===== src/rtl/pcie_phy_pkg.sv =====
// Shared PCIe PHY constants and types for the 128b/130b receive path.
package pcie_phy_pkg;

    localparam logic [1:0]   SYNC_DATA = 2'b10;
    localparam logic [1:0]   SYNC_OS   = 2'b01;

    localparam logic [7:0]   OS_SKP    = 8'hAA;
    localparam logic [7:0]   OS_EIEOS  = 8'h00;
    localparam logic [7:0]   OS_TS1    = 8'h1E;
    localparam logic [7:0]   OS_TS2    = 8'h2D;
    localparam logic [7:0]   OS_SDS    = 8'hE1;
    localparam logic [127:0] EIEOS_PAYLOAD = {8{16'hFF00}};

    localparam logic [22:0]  DEFAULT_LANE_SEED = 23'h1DBFBC;
    // x^23+x^21+x^16+x^8+x^5+x^2+1, Galois form: bits 21,16,8,5,2,0
    localparam logic [22:0]  LFSR_TAPS = 23'h210125;

    typedef enum logic {
        UNALIGNED = 1'b0,
        ALIGNED   = 1'b1
    } align_state_t;

    typedef struct packed {
        logic         is_os;
        logic [127:0] data;
    } fifo_entry_t;

endpackage


===== src/rtl/pcie_rx_descrambler.sv =====
// Combinational 128-step descrambler: keystream bit is lfsr[22] before each step, bit 0 first.
module pcie_rx_descrambler
    import pcie_phy_pkg::*;
(
    input  logic [22:0]  lfsr,
    input  logic [127:0] data_in,
    input  logic         enable,
    output logic [127:0] data_out,
    output logic [22:0]  lfsr_next
);

    always_comb begin
        logic [22:0] s;
        s        = lfsr;
        data_out = data_in;
        for (int i = 0; i < 128; i++) begin
            if (enable)
                data_out[i] = data_in[i] ^ s[22];
            s = {s[21:0], 1'b0} ^ (s[22] ? LFSR_TAPS : 23'd0);
        end
        lfsr_next = s;
    end

endmodule


===== src/rtl/pcie_rx_block_decoder.sv =====
// Per-lane 128b/130b block aligner, descrambler and show-ahead output FIFO.
// Optional saturating invalid-header counter enabled by `define PCIE_RX_ERR_CNT_EN.
module pcie_rx_block_decoder
    import pcie_phy_pkg::*;
#(
    parameter int unsigned LOCK_CNT   = 4,
    parameter int unsigned LOSS_CNT   = 4,
    parameter int unsigned SLIP_WAIT  = 8,
    parameter int unsigned FIFO_DEPTH = 4,
    parameter logic [22:0] LANE_SEED  = DEFAULT_LANE_SEED
) (
    input  logic         clk_phy,
    input  logic         rst_n_phy,
    input  logic         rx_blk_valid,
    input  logic [129:0] rx_blk_data,
    output logic         rx_slip,
    output logic         dec_valid,
    input  logic         dec_ready,
    output logic [127:0] dec_data,
    output logic         dec_is_os,
    output logic         blk_locked,
    output logic         hdr_err,
    output logic         fifo_ovf
`ifdef PCIE_RX_ERR_CNT_EN
    ,
    output logic [15:0]  hdr_err_cnt
`endif
);

    localparam int AW = $clog2(FIFO_DEPTH);

    align_state_t state_q, state_d;
    logic [3:0]   good_q, good_d, bad_q, bad_d;
    logic [7:0]   blank_q, blank_d;
    logic [22:0]  lfsr_q, lfsr_d, lfsr_adv;
    logic         slip_d, hdr_err_d, fwd;

    logic [1:0]   hdr;
    logic [127:0] payload, desc_data;
    logic         hdr_ok, is_os, is_skp, is_eieos;

    assign hdr      = rx_blk_data[129:128];
    assign payload  = rx_blk_data[127:0];
    assign hdr_ok   = (hdr == SYNC_DATA) || (hdr == SYNC_OS);
    assign is_os    = (hdr == SYNC_OS);
    assign is_skp   = is_os && (payload[7:0] == OS_SKP);
    assign is_eieos = is_os && (payload == EIEOS_PAYLOAD);

    // Ordered sets pass through raw but still advance the LFSR.
    pcie_rx_descrambler u_desc (
        .lfsr      (lfsr_q),
        .data_in   (payload),
        .enable    (!is_os),
        .data_out  (desc_data),
        .lfsr_next (lfsr_adv)
    );

    always_comb begin
        state_d   = state_q;
        good_d    = good_q;
        bad_d     = bad_q;
        blank_d   = (blank_q != 8'd0) ? blank_q - 8'd1 : 8'd0;
        lfsr_d    = lfsr_q;
        slip_d    = 1'b0;
        hdr_err_d = 1'b0;
        fwd       = 1'b0;
        if (rx_blk_valid) begin
            case (state_q)
                UNALIGNED: begin
                    if (hdr_ok) begin
                        if (good_q + 4'd1 == 4'(LOCK_CNT)) begin
                            state_d = ALIGNED;
                            good_d  = 4'd0;
                            fwd     = 1'b1;
                        end else begin
                            good_d  = good_q + 4'd1;
                        end
                    end else begin
                        good_d = 4'd0;
                        if (blank_q == 8'd0) begin
                            slip_d  = 1'b1;
                            blank_d = 8'(SLIP_WAIT);
                        end
                    end
                end
                ALIGNED: begin
                    if (hdr_ok) begin
                        bad_d = 4'd0;
                        fwd   = 1'b1;
                    end else begin
                        hdr_err_d = 1'b1;
                        if (bad_q + 4'd1 == 4'(LOSS_CNT)) begin
                            state_d = UNALIGNED;
                            bad_d   = 4'd0;
                            lfsr_d  = LANE_SEED;
                        end else begin
                            bad_d   = bad_q + 4'd1;
                        end
                    end
                end
                default: state_d = UNALIGNED;
            endcase
        end
        if (fwd && !is_skp)
            lfsr_d = is_eieos ? LANE_SEED : lfsr_adv;
    end

    always_ff @(posedge clk_phy) begin
        if (!rst_n_phy) begin
            state_q <= UNALIGNED;
            good_q  <= 4'd0;
            bad_q   <= 4'd0;
            blank_q <= 8'd0;
            lfsr_q  <= LANE_SEED;
            rx_slip <= 1'b0;
            hdr_err <= 1'b0;
        end else begin
            state_q <= state_d;
            good_q  <= good_d;
            bad_q   <= bad_d;
            blank_q <= blank_d;
            lfsr_q  <= lfsr_d;
            rx_slip <= slip_d;
            hdr_err <= hdr_err_d;
        end
    end

    assign blk_locked = (state_q == ALIGNED);

    // Decode register stage feeding the FIFO write port.
    logic        s1_vld;
    fifo_entry_t s1_ent;

    always_ff @(posedge clk_phy) begin
        if (!rst_n_phy) begin
            s1_vld <= 1'b0;
            s1_ent <= '0;
        end else begin
            s1_vld       <= fwd && !is_skp;
            s1_ent.is_os <= is_os;
            s1_ent.data  <= desc_data;
        end
    end

    fifo_entry_t mem [FIFO_DEPTH];
    fifo_entry_t head;
    logic [AW:0] wr_ptr, rd_ptr;
    logic        full, empty, push, pop;

    assign empty = (wr_ptr == rd_ptr);
    assign full  = (wr_ptr[AW] != rd_ptr[AW]) && (wr_ptr[AW-1:0] == rd_ptr[AW-1:0]);
    assign pop   = !empty && dec_ready;
    assign push  = s1_vld && (!full || pop);

    always_ff @(posedge clk_phy) begin
        if (!rst_n_phy) begin
            wr_ptr   <= '0;
            rd_ptr   <= '0;
            fifo_ovf <= 1'b0;
        end else begin
            if (push) wr_ptr <= wr_ptr + 1'b1;
            if (pop)  rd_ptr <= rd_ptr + 1'b1;
            fifo_ovf <= s1_vld && full && !pop;
        end
    end

    always_ff @(posedge clk_phy) begin
        if (push)
            mem[wr_ptr[AW-1:0]] <= s1_ent;
    end

    // Gate the head so stale storage never reaches the outputs while empty.
    assign head      = mem[rd_ptr[AW-1:0]];
    assign dec_valid = !empty;
    assign dec_data  = dec_valid ? head.data : 128'd0;
    assign dec_is_os = dec_valid && head.is_os;

`ifdef PCIE_RX_ERR_CNT_EN
    always_ff @(posedge clk_phy) begin
        if (!rst_n_phy)
            hdr_err_cnt <= 16'd0;
        else if (rx_blk_valid && !hdr_ok && hdr_err_cnt != 16'hFFFF)
            hdr_err_cnt <= hdr_err_cnt + 16'd1;
    end
`endif

endmodule

===== config.mk =====
export PLATFORM = asap7
export DESIGN_NAME = pcie_rx_block_decoder
export DESIGN_NICKNAME = d
export VERILOG_FILES = /design/src/rtl/pcie_phy_pkg.sv /design/src/rtl/pcie_rx_descrambler.sv /design/src/rtl/pcie_rx_block_decoder.sv
export SDC_FILE = /design/constraint.sdc
export NUM_CORES = 1
export LEC_CHECK = 0
export ABC_AREA = 1
export BUFFER_PORTS_ARGS = -buffer_cell BUFx2_ASAP7_75t_R
export CAP_MARGIN = 20
export CORE_MARGIN = 2
export CORE_UTILIZATION = 67
export CORNER = TC
export CTS_CLUSTER_DIAMETER = 30
export DETAILED_ROUTE_END_ITERATION = 12
export GPL_TIMING_DRIVEN = 0
export PLACE_DENSITY = 0.91
export SLEW_MARGIN = 20
export SYNTH_ARGS = -nofsm -noshare
export SYNTH_HDL_FRONTEND = slang
export SYNTH_SLANG_ARGS = --single-unit

===== constraint.sdc =====
# times in ps, capacitances in fF
create_clock -name clk_phy -period 4130 [get_ports clk_phy]
set_clock_uncertainty 20 [all_clocks]
set_input_delay 413 -clock clk_phy [delete_from_list [all_inputs] [get_ports clk_phy]]
set_output_delay 413 -clock clk_phy [all_outputs]
set_load 2 [all_outputs]

# Word level (Yosys, flattened, before mapping)
# Memories as Yosys holds them, arrays and structs flattened. A register that Yosys moved wholly into a read port is not among the register bits.
# Index checks and enable logic that the tools add are counted.
op_classes:
  n_reduce_logical: 25
  n_eq_ne: 10
  mux: 286
  n_bitwise: 259
  n_addsub: 5
ops:
  columns: ["op", "count"]
  rows:
  - ["23-bit XOR", 128]
  - ["22-bit 2-to-1 mux", 128]
  - ["1-bit 2-to-1 mux", 138]
  - ["23-bit 2-to-1 mux", 6]
  - ["128-bit equality test (second input constant)", 1]
  - ["128-bit 2-to-1 mux", 1]
  - ["1-bit XOR", 128]
  - ["8-bit 2-to-1 mux", 5]
  - ["4-bit 2-to-1 mux", 4]
  - ["1-bit logical AND", 9]
  - ["4-bit by 1-bit adder with 4-bit output (second input constant)", 2]
  - ["4-bit by 3-bit equality test with 1-bit output (second input constant)", 2]
  - ["8-bit equality test (second input constant)", 1]
  - ["8-bit logical NOT", 1]
  - ["8-bit nonzero test", 1]
  - ["8-bit by 1-bit subtractor with 8-bit output (second input constant)", 1]
  - ["3-bit by 1-bit adder with 3-bit output (second input constant)", 2]
  - ["2-bit nonzero test", 3]
  - ["1-bit logical NOT", 4]
  - ["2-bit 2-to-1 mux", 2]
  - ["1-bit case mux with 2 select lines", 2]
  - ["2-bit AND reduction", 2]
  - ["4-bit AND reduction", 1]
  - ["4-bit OR reduction", 1]
  - ["9 further kinds", 12]
totals:
  ramBits: 516
  register_bits: 179
  input_bits: 134
  mem_count: 1
memory_table:
  columns: ["memory", "words", "word_bits", "read_ports", "rd_ports_with_merged_regs", "write_ports", "line_no", "source"]
  rows:
  - ["mem", 4, 129, 1, 1, 1, "pcie_rx_block_decoder.sv:145", "fifo_entry_t mem [FIFO_DEPTH];"]

# Logic depth before layout (Yosys ltp)
# Gate-level depths: netlist (run 1).
depth:
  word_depth: 258
  ltp_mapped: 86
  mapped_depth_nobuf: 85

# Cells and area by module
# A second synthesis (run 1) with hierarchy kept.
hier_totals:
  cells_unflattened: 5089
  area_unflattened_um2: 657.179
by_module_without_submodules:
  columns: ["mod", "area_per_inst_um2", "n_inst", "cells_each"]
  rows:
  - ["pcie_rx_block_decoder", 445.054, 1, 3260]
  - ["pcie_rx_descrambler", 212.124, 1, 1829]

# Least setup slack after synthesis (run 1)
# No wires, ideal clock.
synth_path:
  path_kind: "flip-flop to flip-flop"
  start: "register lfsr_q[22]"
  end: "register lfsr_q[0]"
  synth_period_minus_slack_ps: 2392.9
  slack_ps: 1737.1
  arrival_time_ps: 2358.0
  n_path_buf: 1
  stages_incl_launch_ff: 75
  setup_time_ps: 14.9
  path_cell_list: "DFFHQNx1 BUFx6f XOR2x2 NAND2x1 AOI21x1 OAI21x1 INVx4 OAI21x1 AOI21x1 OAI21x1 AOI21x1 OAI21x1 AOI21x1 OAI21x1 AOI21x1 OAI21x1 NAND3x1 AOI21x1 [39 not listed] XNOR2x2 INVx1 OAI21x1 AOI21x1 OAI21x1 NAND2x1 NAND2x1 NAND2x1 INVx2 AOI21x1 OAI21x1 NAND2x1 XNOR2x2 INVx1 OAI21x1 NAND2x1 AO21x1 AND2x4"
synth_between:
  elab_chain_cells: 192
  word_cells_on_any_way: 252
  cone_classes: "mux (124); bitwise (128)"
synth_lines:
  columns: ["item", "line_no", "source"]
  rows:
  - ["from (decl)", "pcie_rx_block_decoder.sv:35", "logic [22:0] lfsr_q, lfsr_d, lfsr_adv;"]
  - ["from (signal assigned)", "pcie_rx_block_decoder.sv:122", "lfsr_q <= lfsr_d;"]
  - ["22-bit 2-to-1 mux (*)", "pcie_rx_descrambler.sv:19", "s = {s[21:0], 1'b0} ^ (s[22] ? LFSR_TAPS : 23'd0);"]
  - ["23-bit XOR (*) (2 in series)", "pcie_rx_descrambler.sv:19", null]
  - ["22-bit 2-to-1 mux or 23-bit XOR (tied branches)", "pcie_rx_descrambler.sv:19", null]
  - ["23-bit XOR (*) (2 in series)", "pcie_rx_descrambler.sv:19", null]
  - ["22-bit 2-to-1 mux or 23-bit XOR (tied branches)", "pcie_rx_descrambler.sv:19", null]
  - ["23-bit XOR (*) (2 in series)", "pcie_rx_descrambler.sv:19", null]
  - ["22-bit 2-to-1 mux or 23-bit XOR (tied branches)", "pcie_rx_descrambler.sv:19", null]
  - ["23-bit XOR (*) (2 in series)", "pcie_rx_descrambler.sv:19", null]
  - ["[165 not listed]", null, null]
  - ["22-bit 2-to-1 mux or 23-bit XOR (tied branches)", "pcie_rx_descrambler.sv:19", null]
  - ["23-bit XOR (*) (2 in series)", "pcie_rx_descrambler.sv:19", null]
  - ["22-bit 2-to-1 mux or 23-bit XOR (tied branches)", "pcie_rx_descrambler.sv:19", null]
  - ["23-bit XOR (*) (7 in series)", "pcie_rx_descrambler.sv:19", null]
  - ["22-bit 2-to-1 mux (*)", "pcie_rx_descrambler.sv:19", null]
  - ["23-bit XOR (*)", "pcie_rx_descrambler.sv:19", null]
  - ["23-bit 2-to-1 mux (*)", "pcie_rx_block_decoder.sv:105", "lfsr_d = is_eieos ? LANE_SEED : lfsr_adv;"]
  - ["23-bit 2-to-1 mux (*)", "pcie_rx_block_decoder.sv:104", "if (fwd && !is_skp)"]
# Every way passes the cells marked *; elsewhere a longest branch is shown, timed or not.
# A chain may end at the register's enable or synchronous reset.

# Worst setup path after layout (run 1)
layout_path:
  start: "register lfsr_q[20]"
  end: "register s1_ent[127] (netlist bit)"
layout_between:
  elab_chain_cells: 189
  word_cells_on_any_way: 248
  cone_classes: "mux (120); bitwise (128)"
layout_lines:
  columns: ["item", "line_no", "source"]
  rows:
  - ["23-bit XOR (*) (2 in series)", "pcie_rx_descrambler.sv:19", null]
  - ["22-bit 2-to-1 mux (*)", "pcie_rx_descrambler.sv:19", null]
  - ["23-bit XOR (*) (2 in series)", "pcie_rx_descrambler.sv:19", null]
  - ["22-bit 2-to-1 mux or 23-bit XOR (tied branches)", "pcie_rx_descrambler.sv:19", null]
  - ["23-bit XOR (*) (2 in series)", "pcie_rx_descrambler.sv:19", null]
  - ["22-bit 2-to-1 mux or 23-bit XOR (tied branches)", "pcie_rx_descrambler.sv:19", null]
  - ["23-bit XOR (*) (2 in series)", "pcie_rx_descrambler.sv:19", null]
  - ["22-bit 2-to-1 mux or 23-bit XOR (tied branches)", "pcie_rx_descrambler.sv:19", null]
  - ["[161 not listed]", null, null]
  - ["22-bit 2-to-1 mux or 23-bit XOR (tied branches)", "pcie_rx_descrambler.sv:19", null]
  - ["23-bit XOR (*) (2 in series)", "pcie_rx_descrambler.sv:19", null]
  - ["22-bit 2-to-1 mux or 23-bit XOR (tied branches)", "pcie_rx_descrambler.sv:19", null]
  - ["23-bit XOR (*) (2 in series)", "pcie_rx_descrambler.sv:19", null]
  - ["22-bit 2-to-1 mux or 23-bit XOR (tied branches)", "pcie_rx_descrambler.sv:19", null]
  - ["23-bit XOR (*) (7 in series)", "pcie_rx_descrambler.sv:19", null]
  - ["1-bit XOR (*)", "pcie_rx_descrambler.sv:18", "data_out[i] = data_in[i] ^ s[22];"]
  - ["1-bit 2-to-1 mux (*)", "pcie_rx_descrambler.sv:17", "if (enable)"]
  - ["to (decl)", "pcie_rx_block_decoder.sv:132", "fifo_entry_t s1_ent;"]
# Marks and branches as above.

==> impl_metrics.tcl, run 1 <==
set metrics [dict create \
    r2r_cells 77 \
    hold_buffers 0 \
    vias 49614 \
    clkTransAtPathRegs_ps 19 \
    yosysTopAreaCell "DFFHQNx1" \
    post-route-util_pct 72.1 \
    syn_area_per_cell_um2 0.120 \
    grt_max_degree 28 \
    cts-htree-levels 2 \
    drtPass1Iterations 4 \
    slowest_stage "DFFHQNx1" \
    cts.sinks 697 \
    gr-total-overflow 0 \
    finalSetupViolCount 0 \
    synthAdderAreaFrac_pct 0 \
    rsz0062_at_grt "false" \
    core_um2 971 \
    fp.dieW_um 35.3 \
    drv_cap 0 \
    yosysWarnings 1 \
    worst_path_largest_cell_delay_ps 72 \
    cts_resized 0 \
    cts_buffer_depth 3 \
    grt_pass1_wl_um 24200 \
    nFillCells 4744 \
    max-slew-margin-rel_pct 69.2 \
    synthToLayoutAreaGrowth_pct 6.47 \
    async_flop_share_pct 0 \
    ys_seq_area_share_pct 30.9 \
    r2r-start "lfsr_q[20]" \
    wl_per_cell_um 2.75 \
    hold_violations 0 \
    crit_path_start_kind "flip-flop" \
    first_global_vias 43117 \
    place.gp.congestion 0.672 \
    final_nets 5909 \
    cpMostUsedCell "OAI21x1" \
    post_synth_and_or_nand_nor_area_fraction_pct 19.3 \
    synth.area.top_cells "DFFHQNx1 31%, OA21x2 11%, NOR2x1 8.8%" \
    worstSetupPathType "flip-flop to flip-flop" \
    dpl.hpwl_um 13600 \
    fmax_ghz 0.364 \
    crit_fanout 8 \
    fin_crit_sh_pct 66.5 \
    cts_tree "built" \
    viasPerCell 8.15 \
    synth_most_common_cell "INVx1" \
    syn-num-nets 5604 \
    ios 268 \
    initial_core_util_pct 67.7 \
    max_slew.worst_pin.slew_ps 98.7 \
    worstPathArrival_ps 2799 \
    layout_min_cycle_time_ps 2745 \
    netlist.area_leader.share_pct 30.9 \
    setup_total_negative_slack_ps 0 \
    ys.flop_type "DFFHQNx1" \
    antenna_cells 0 \
    insertion_delay_ps 97 \
    cp_data_required_time_ps 4184 \
    min_path_type "flip-flop to flip-flop" \
    die_area_mm2 0.00125 \
    cp-startpoint "lfsr_q[20]" \
    synth_compound_area_share_pct 32.8 \
    synthXorXnorAreaFrac_pct 8.42 \
    crit_path_end_kind "flip-flop" \
    totalWireLength_um 16700 \
    r2r-end "s1_ent[127]" \
    die_h_um 35.3 \
    portBuffers 267 \
    cts_buffers 36 \
    track_usage_pct 15.5 \
    yosys-top-cells-count "710 x INVx1, 697 x DFFHQNx1, 682 x OA21x2" \
    ant_nets 0 \
    critPathCapture "s1_ent[127]" \
    drc 0 \
    fp-row-count 115 \
    cts_setup_buffers 0 \
    synth_comb_area_leader "compound AO/OA/AOI/OAI gates" \
    slew_viol_final 0 \
    r2r_slack_ps 1385 \
    root_buffer "BUFx8" \
    ys_ff_latch 697 \
    first_iter_violations 1128 \
    syn_inst 5470 \
    synth_cell_type_count 43 \
    status "completed" \
    netlist_area_um2 658 \
    layout-drive-gt1-share_pct 31.3 \
]
## flip-flops by register name (all words and copies together), names as in the netlist, 3 cells and up, named ones only
signal,count
wr_ptr,3
s1_ent,129
lfsr_q,23
good_q,4
rd_ptr,3
mem,516
bad_q,4
blank_q,8
## kinds of logic after synthesis
logic type,count (synthesis)
flip-flops,697
AO/OA/AOI/OAI,2098
XOR/XNOR,345
buffers and inverters,1050
AND/OR/NAND/NOR,1280
## worst max-delay path: cells and delay by family (launching register included)
family | cells | cell delay (ps)
and+or+nand+nor | 25 | 785
buffers and inverters | 10 | 247
xor gates and xnor gates | 5 | 251
DFF | 1 | 72
AOI/OAI and AO/OA | 37 | 1301
## worst min path at each step
stage | start | endpoint | slack, ps | cells past startpoint
2_1_floorplan | blank_q[0] | blank_q[0] | 40 | 1
3_3_place_gp | blank_q[0] | blank_q[0] | 42 | 1
3_5_place_dp | blank_q[0] | blank_q[0] | 43 | 1
4_1_cts | s1_vld | fifo_ovf | 40 | 2
5_1_grt | s1_vld | fifo_ovf | 43 | 2
6_report | s1_vld | fifo_ovf | 42 | 2
## stage by stage
step / worst slack [ps] / area, um2 / hold WS, ps / std cells
floorplan: 1737 / 658 / 40.2 / 5470
global placement: 1504 / 686 / 41.8 / 6025
detailed placement: 1461 / 686 / 42.6 / 6025
CTS: 1456 / 700 / 40.1 / 6087
global route: 1322 / 700 / 43.3 / 6087
finish: 1385 / 700 / 41.5 / 6087
## area by class of cell
cell class | count | area [um2] | area share [%]
inverter | 784 | 36.3 | 5.19
clock buffer | 53 | 13.6 | 1.94
multi-input combinational | 3723 | 398 | 56.9
tap | 288 | 8.40 | 1.20
clock inverter | 9 | 1.09 | 0.156
sequential | 697 | 203 | 29.0
timing repair buffer | 267 | 19.5 | 2.78
buffer | 266 | 20.0 | 2.85
## cells in the final DEF, fill, tap and decap left out, types with 7 or more instances in the layout
master and n:
AND2x2 19, AND3x1 131, AO21x1 644, AOI21x1 385, BUFx16f 32, BUFx2 532, BUFx8 7, DFFHQNx1 697
INVx1 710, INVx2 33, INVx3 26, INVx4 13, INVx5 8, NAND2x1 146, NAND2x2 44, NAND3x1 82
NOR2x1 658, NOR2x2 27, NOR3x1 34, OA21x2 682, OAI21x1 374, OR3x1 59, OR4x1 35, OR4x2 12
OR5x1 11, XNOR2x2 67, XOR2x2 273
## per-layer routing
metal / global-route usage, % / routed length, um / up-vias
M4: 5.22 / 2570 / 503
M2: 35.4 / 5550 / 26489
M1: - / - / 18555
M6: 0.00490 / 20 / 2
M5: 4.33 / 776 / 24
M3: 30.5 / 7780 / 4041
M7: 0.130 / 16 / -
Power of run 1 is not shown: default switching activity piles up to over one toggle a cycle in this logic, so the estimate is an artifact.
==> run 2, diff against run 1 <==
--- a/config.mk
+++ b/config.mk
@@ -9,12 +9,12 @@
 export BUFFER_PORTS_ARGS = -buffer_cell BUFx2_ASAP7_75t_R
 export CAP_MARGIN = 20
 export CORE_MARGIN = 2
-export CORE_UTILIZATION = 67
+export CORE_UTILIZATION = 62
 export CORNER = TC
 export CTS_CLUSTER_DIAMETER = 30
 export DETAILED_ROUTE_END_ITERATION = 12
 export GPL_TIMING_DRIVEN = 0
-export PLACE_DENSITY = 0.91
+export PLACE_DENSITY = 0.86
 export SLEW_MARGIN = 20
 export SYNTH_ARGS = -nofsm -noshare
 export SYNTH_HDL_FRONTEND = slang
==> constraint.sdc (replaced) <==
# times in ps, capacitances in fF
create_clock -name clk_phy -period 2540 [get_ports clk_phy]
set_clock_uncertainty 20 [all_clocks]
set_input_delay 254 -clock clk_phy [delete_from_list [all_inputs] [get_ports clk_phy]]
set_output_delay 254 -clock clk_phy [all_outputs]
set_load 2 [all_outputs]
==> impl_metrics.tcl, run 2 (synthesized netlist as in run 1, its figures left out) <==
set metrics [dict create \
    cts_buffers 37 \
    worstSetupPathType "flip-flop to flip-flop" \
    die_area_mm2 0.00134 \
    cp_top_family "compound AO/OA/AOI/OAI gates" \
    grt_pass1_wl_um 24400 \
    insertion_delay_ps 102 \
    core_mm2 0.00105 \
    finalSetupViolCount 0 \
    layout_common_cells "702 x INVx1, 697 x DFFHQNx1, 682 x OA21x2" \
    track_usage_pct 14.3 \
    path_buf_inv 19 \
    drv_cap 0 \
    cp_data_required_time_ps 2609 \
    max_slew.worst_pin.slew_ps 99.3 \
    largest_reg_flops 516 \
    first_global_vias 43143 \
    status "completed" \
    drtPass1Iterations 4 \
    portBuffers 267 \
    totalWireLength_um 16900 \
    synthToLayoutAreaGrowth_pct 9.68 \
    ant_nets 0 \
    drc 0 \
    worst_path_largest_cell_delay_ps 54 \
    cts_buffer_depth 3 \
    final_nets 6068 \
    final_common_cell "INVx1" \
    fp-row-count 120 \
    cts-htree-levels 2 \
    path_depth 82 \
    fp.dieW_um 36.6 \
    crit_fanout 8 \
    viasPerCell 7.97 \
    ios 268 \
    initial_core_util_pct 62.4 \
    slowest_stage "XNOR2x2" \
    hold_violations 0 \
    first_iter_violations 1112 \
    vias 49922 \
    max-slew-margin-rel_pct 69.0 \
    cpMostUsedCell "OAI21x1" \
    crit_path_start_kind "flip-flop" \
    r2r_cells 82 \
    wl_per_cell_um 2.70 \
    gr-total-overflow 0 \
    antenna_cells 0 \
    dpl.hpwl_um 13400 \
    grt_max_degree 27 \
    hold_buffers 0 \
    cts_tree "built" \
    layout_min_cycle_time_ps 2505 \
    fmax_ghz 0.399 \
    clkTransAtPathRegs_ps 19 \
    place.gp.congestion 0.657 \
    cts.sinks 697 \
    die_h_um 36.6 \
    setup_total_negative_slack_ps 0 \
    layout-drive-gt1-share_pct 34.4 \
    worstPathArrival_ps 2574 \
    hold_depth 2 \
    min_path_type "flip-flop to flip-flop" \
    hold-worst-slack_ps 38.7 \
    fin_crit_sh_pct 98.6 \
    slew_viol_final 0 \
    crit_path_end_kind "flip-flop" \
    root_buffer "BUFx8" \
]
==> run 2: worst register-to-register path: cells and delay by family, from the launching register on <==
kind	cells	stage delay, ps
AO/OA/AOI/OAI	36	1043
AND/OR/NAND/NOR	19	507
buffers and inverters	19	478
XOR/XNOR	8	390
flip-flops	1	54
==> run 2: cell type report <==
cell class / count / area, um2
buffer: 266 / 20.0
clock buffer: 60 / 14.7
clock inverter: 8 / 1.47
fill: 5100 / 332
inverter: 784 / 36.4
multi-input combinational: 3723 / 403
sequential: 697 / 203
tap: 301 / 8.78
timing repair buffer: 425 / 34.1
==> run 2: final timing paths <==
kind | from | to | slack [ps]
worst min register to register | s1_vld | fifo_ovf | 39
worst min-delay path | s1_vld | fifo_ovf | 39
worst max register to register | lfsr_q[22] | lfsr_q[8] | 35
worst max-delay path | lfsr_q[22] | lfsr_q[8] | 35
==> run 2: per-stage QoR <==
stage | area (um2) | std cells | util, % | setup WS [ps]
after floorplan | 658 | 5470 | - | 147
after global placement | 686 | 6038 | 65.1 | -60.3
after detailed placement | 686 | 6038 | 65.1 | -95.3
after CTS | 707 | 6142 | 67.1 | 1.13
after global routing | 721 | 6264 | 68.5 | -24.8
final | 721 | 6264 | 68.5 | 35.2
==> run 2: routing by layer <==
layer  GRT usage [%]  part of all wire [%]  routed length (um)
M2              32.1                    33                5590
M3              28.6                    47                7990
M4              4.78                    15                2510
M5              4.39                   4.9                 824
M6                 0                 0.053                   9
M7                 0                0.0059                   1
==> run 2: timing repair <==
action	CTS	global route
setup buffers	36	122
gates cloned	0	0
resized for setup	20	54
setup endpoints to repair	26	29
pin swaps	28	92
Power of run 2 is left out for the same reason.
==> run 3, diff against run 2 <==
--- a/config.mk
+++ b/config.mk
@@ -9,12 +9,13 @@
 export BUFFER_PORTS_ARGS = -buffer_cell BUFx2_ASAP7_75t_R
 export CAP_MARGIN = 20
 export CORE_MARGIN = 2
-export CORE_UTILIZATION = 62
+export CORE_UTILIZATION = 63
 export CORNER = TC
+export CTS_BUF_LIST = BUFx8_ASAP7_75t_R
 export CTS_CLUSTER_DIAMETER = 30
 export DETAILED_ROUTE_END_ITERATION = 12
 export GPL_TIMING_DRIVEN = 0
-export PLACE_DENSITY = 0.86
+export PLACE_DENSITY = 0.87
 export SLEW_MARGIN = 20
 export SYNTH_ARGS = -nofsm -noshare
 export SYNTH_HDL_FRONTEND = slang
==> impl_metrics.tcl, run 3 (synthesized netlist as in run 1, its figures left out) <==
set metrics [dict create \
    fp.dieW_um 36.3 \
    hold_depth 2 \
    cp_top_family "compound AO/OA/AOI/OAI gates" \
    cts_tree "built" \
    portBuffers 267 \
    slew_viol_final 0 \
    vias 50504 \
    crit_path_end_kind "flip-flop" \
    antenna_cells 0 \
    drc 0 \
    totalWireLength_um 17000 \
    hold_violations 0 \
    top_layer_used "M6" \
    cts_buffers 80 \
    first_global_vias 43632 \
    worstSetupPathType "flip-flop to flip-flop" \
    drtPass1Iterations 4 \
    finalSetupViolCount 0 \
    synthToLayoutAreaGrowth_pct 10.1 \
    fin_crit_sh_pct 99.4 \
    layout_common_cells "729 x INVx1, 697 x DFFHQNx1, 682 x OA21x2" \
    cts-htree-levels 3 \
    clkTransAtPathRegs_ps 15 \
    path_buf_inv 15 \
    worst_path_largest_cell_delay_ps 54 \
    initial_core_util_pct 63.5 \
    m4WireLength_um 2530 \
    ant_nets 0 \
    insertion_delay_ps 95 \
    hold-worst-slack_ps 44.9 \
    drv_cap 0 \
    wl_per_cell_um 2.68 \
    r2r_cells 81 \
    cp_data_required_time_ps 2596 \
    core_mm2 0.00104 \
    worstPathArrival_ps 2580 \
    r2r-end "s1_ent[125]" \
    placedCellCount 6035 \
    slowest_stage "XNOR2x2" \
    root_buffer "BUFx8" \
    m3_length_um 7900 \
    hp-start "s1_vld" \
    final_nets 6111 \
    place.gp.congestion 0.668 \
    dpl.hpwl_um 13400 \
    grt_pass1_wl_um 24300 \
    cts.sinks 697 \
    viasPerCell 7.98 \
    max_slew.worst_pin.slew_ps 93.6 \
    cts_buffer_depth 3 \
    status "completed" \
    fin_cells 6332 \
    nFillCells 5122 \
    fp-row-count 119 \
    layout-drive-gt1-share_pct 34.6 \
    die_area_mm2 0.00132 \
    crit_fanout 8 \
    min_path_type "flip-flop to flip-flop" \
    m2_length_um 5570 \
    r2r_slack_ps 15 \
    layout_min_cycle_time_ps 2525 \
    fmax_ghz 0.396 \
    cpMostUsedCell "OAI21x1" \
    crit_path_start_kind "flip-flop" \
    largest_reg_flops 516 \
    ios 268 \
    max-slew-margin-rel_pct 70.8 \
    grt_max_degree 13 \
    hold_buffers 0 \
    die_h_um 36.3 \
    first_iter_violations 1031 \
    track_usage_pct 14.6 \
    r2r-start "lfsr_q[22]" \
    gr-total-overflow 0 \
    final_common_cell "INVx1" \
    min_to "fifo_ovf" \
]
[run 3: worst max path at each step]
stage | from | to | cells after the start
final | lfsr_q[22] | s1_ent[125] | 81
after global routing | lfsr_q[22] | lfsr_q[0] | 81
after CTS | lfsr_q[22] | lfsr_q[0] | 78
after detailed placement | lfsr_q[20] | lfsr_q[0] | 75
after global placement | lfsr_q[20] | lfsr_q[0] | 76
after floorplan | lfsr_q[22] | lfsr_q[0] | 74
[run 3: layout make-up]
class	instances	area (um2)	area share [%]
Buffer	266	20.0	2.76
Clock buffer	98	17.1	2.37
Clock inverter	41	2.36	0.326
Inverter	784	36.4	5.03
Multi-Input combinational cell	3723	402	55.5
Sequential cell	697	203	28.1
Tap cell	298	8.69	1.20
Timing Repair Buffer	425	34.3	4.73
[run 3: per-stage QoR]
step	util (%)	instance area [um2]	setup TNS [ps]	setup slack, ps
4_1_cts	68.6	711	0	0.739
6_report	69.9	724	0	15.5
3_3_place_gp	66.2	686	-447	-54.9
5_1_grt	69.9	724	-457	-38.9
3_5_place_dp	66.2	686	-1081	-89.8
2_1_floorplan	-	658	0	147
[run 3: timing repair]
action | CTS | global route
endpoints found under the setup margin | 24 | 30
gates resized for setup | 19 | 43
setup buffers | 40 | 118
pin swaps | 19 | 91
[run 3: per-layer routing]
metal | track usage (%) | vias up
M5 | 4.88 | 10
M3 | 28.8 | 3957
M1 | - | 18986
M2 | 32.9 | 26947
M6 | 0 | 0
M4 | 4.95 | 604
M7 | 0 | -
[run 3: worst min-delay path, stage by stage, from the launching register on]
cell and delay (ps):
DFFHQNx1 48, INVx1 12, AND3x1 23
Power of run 3 is left out for the same reason.
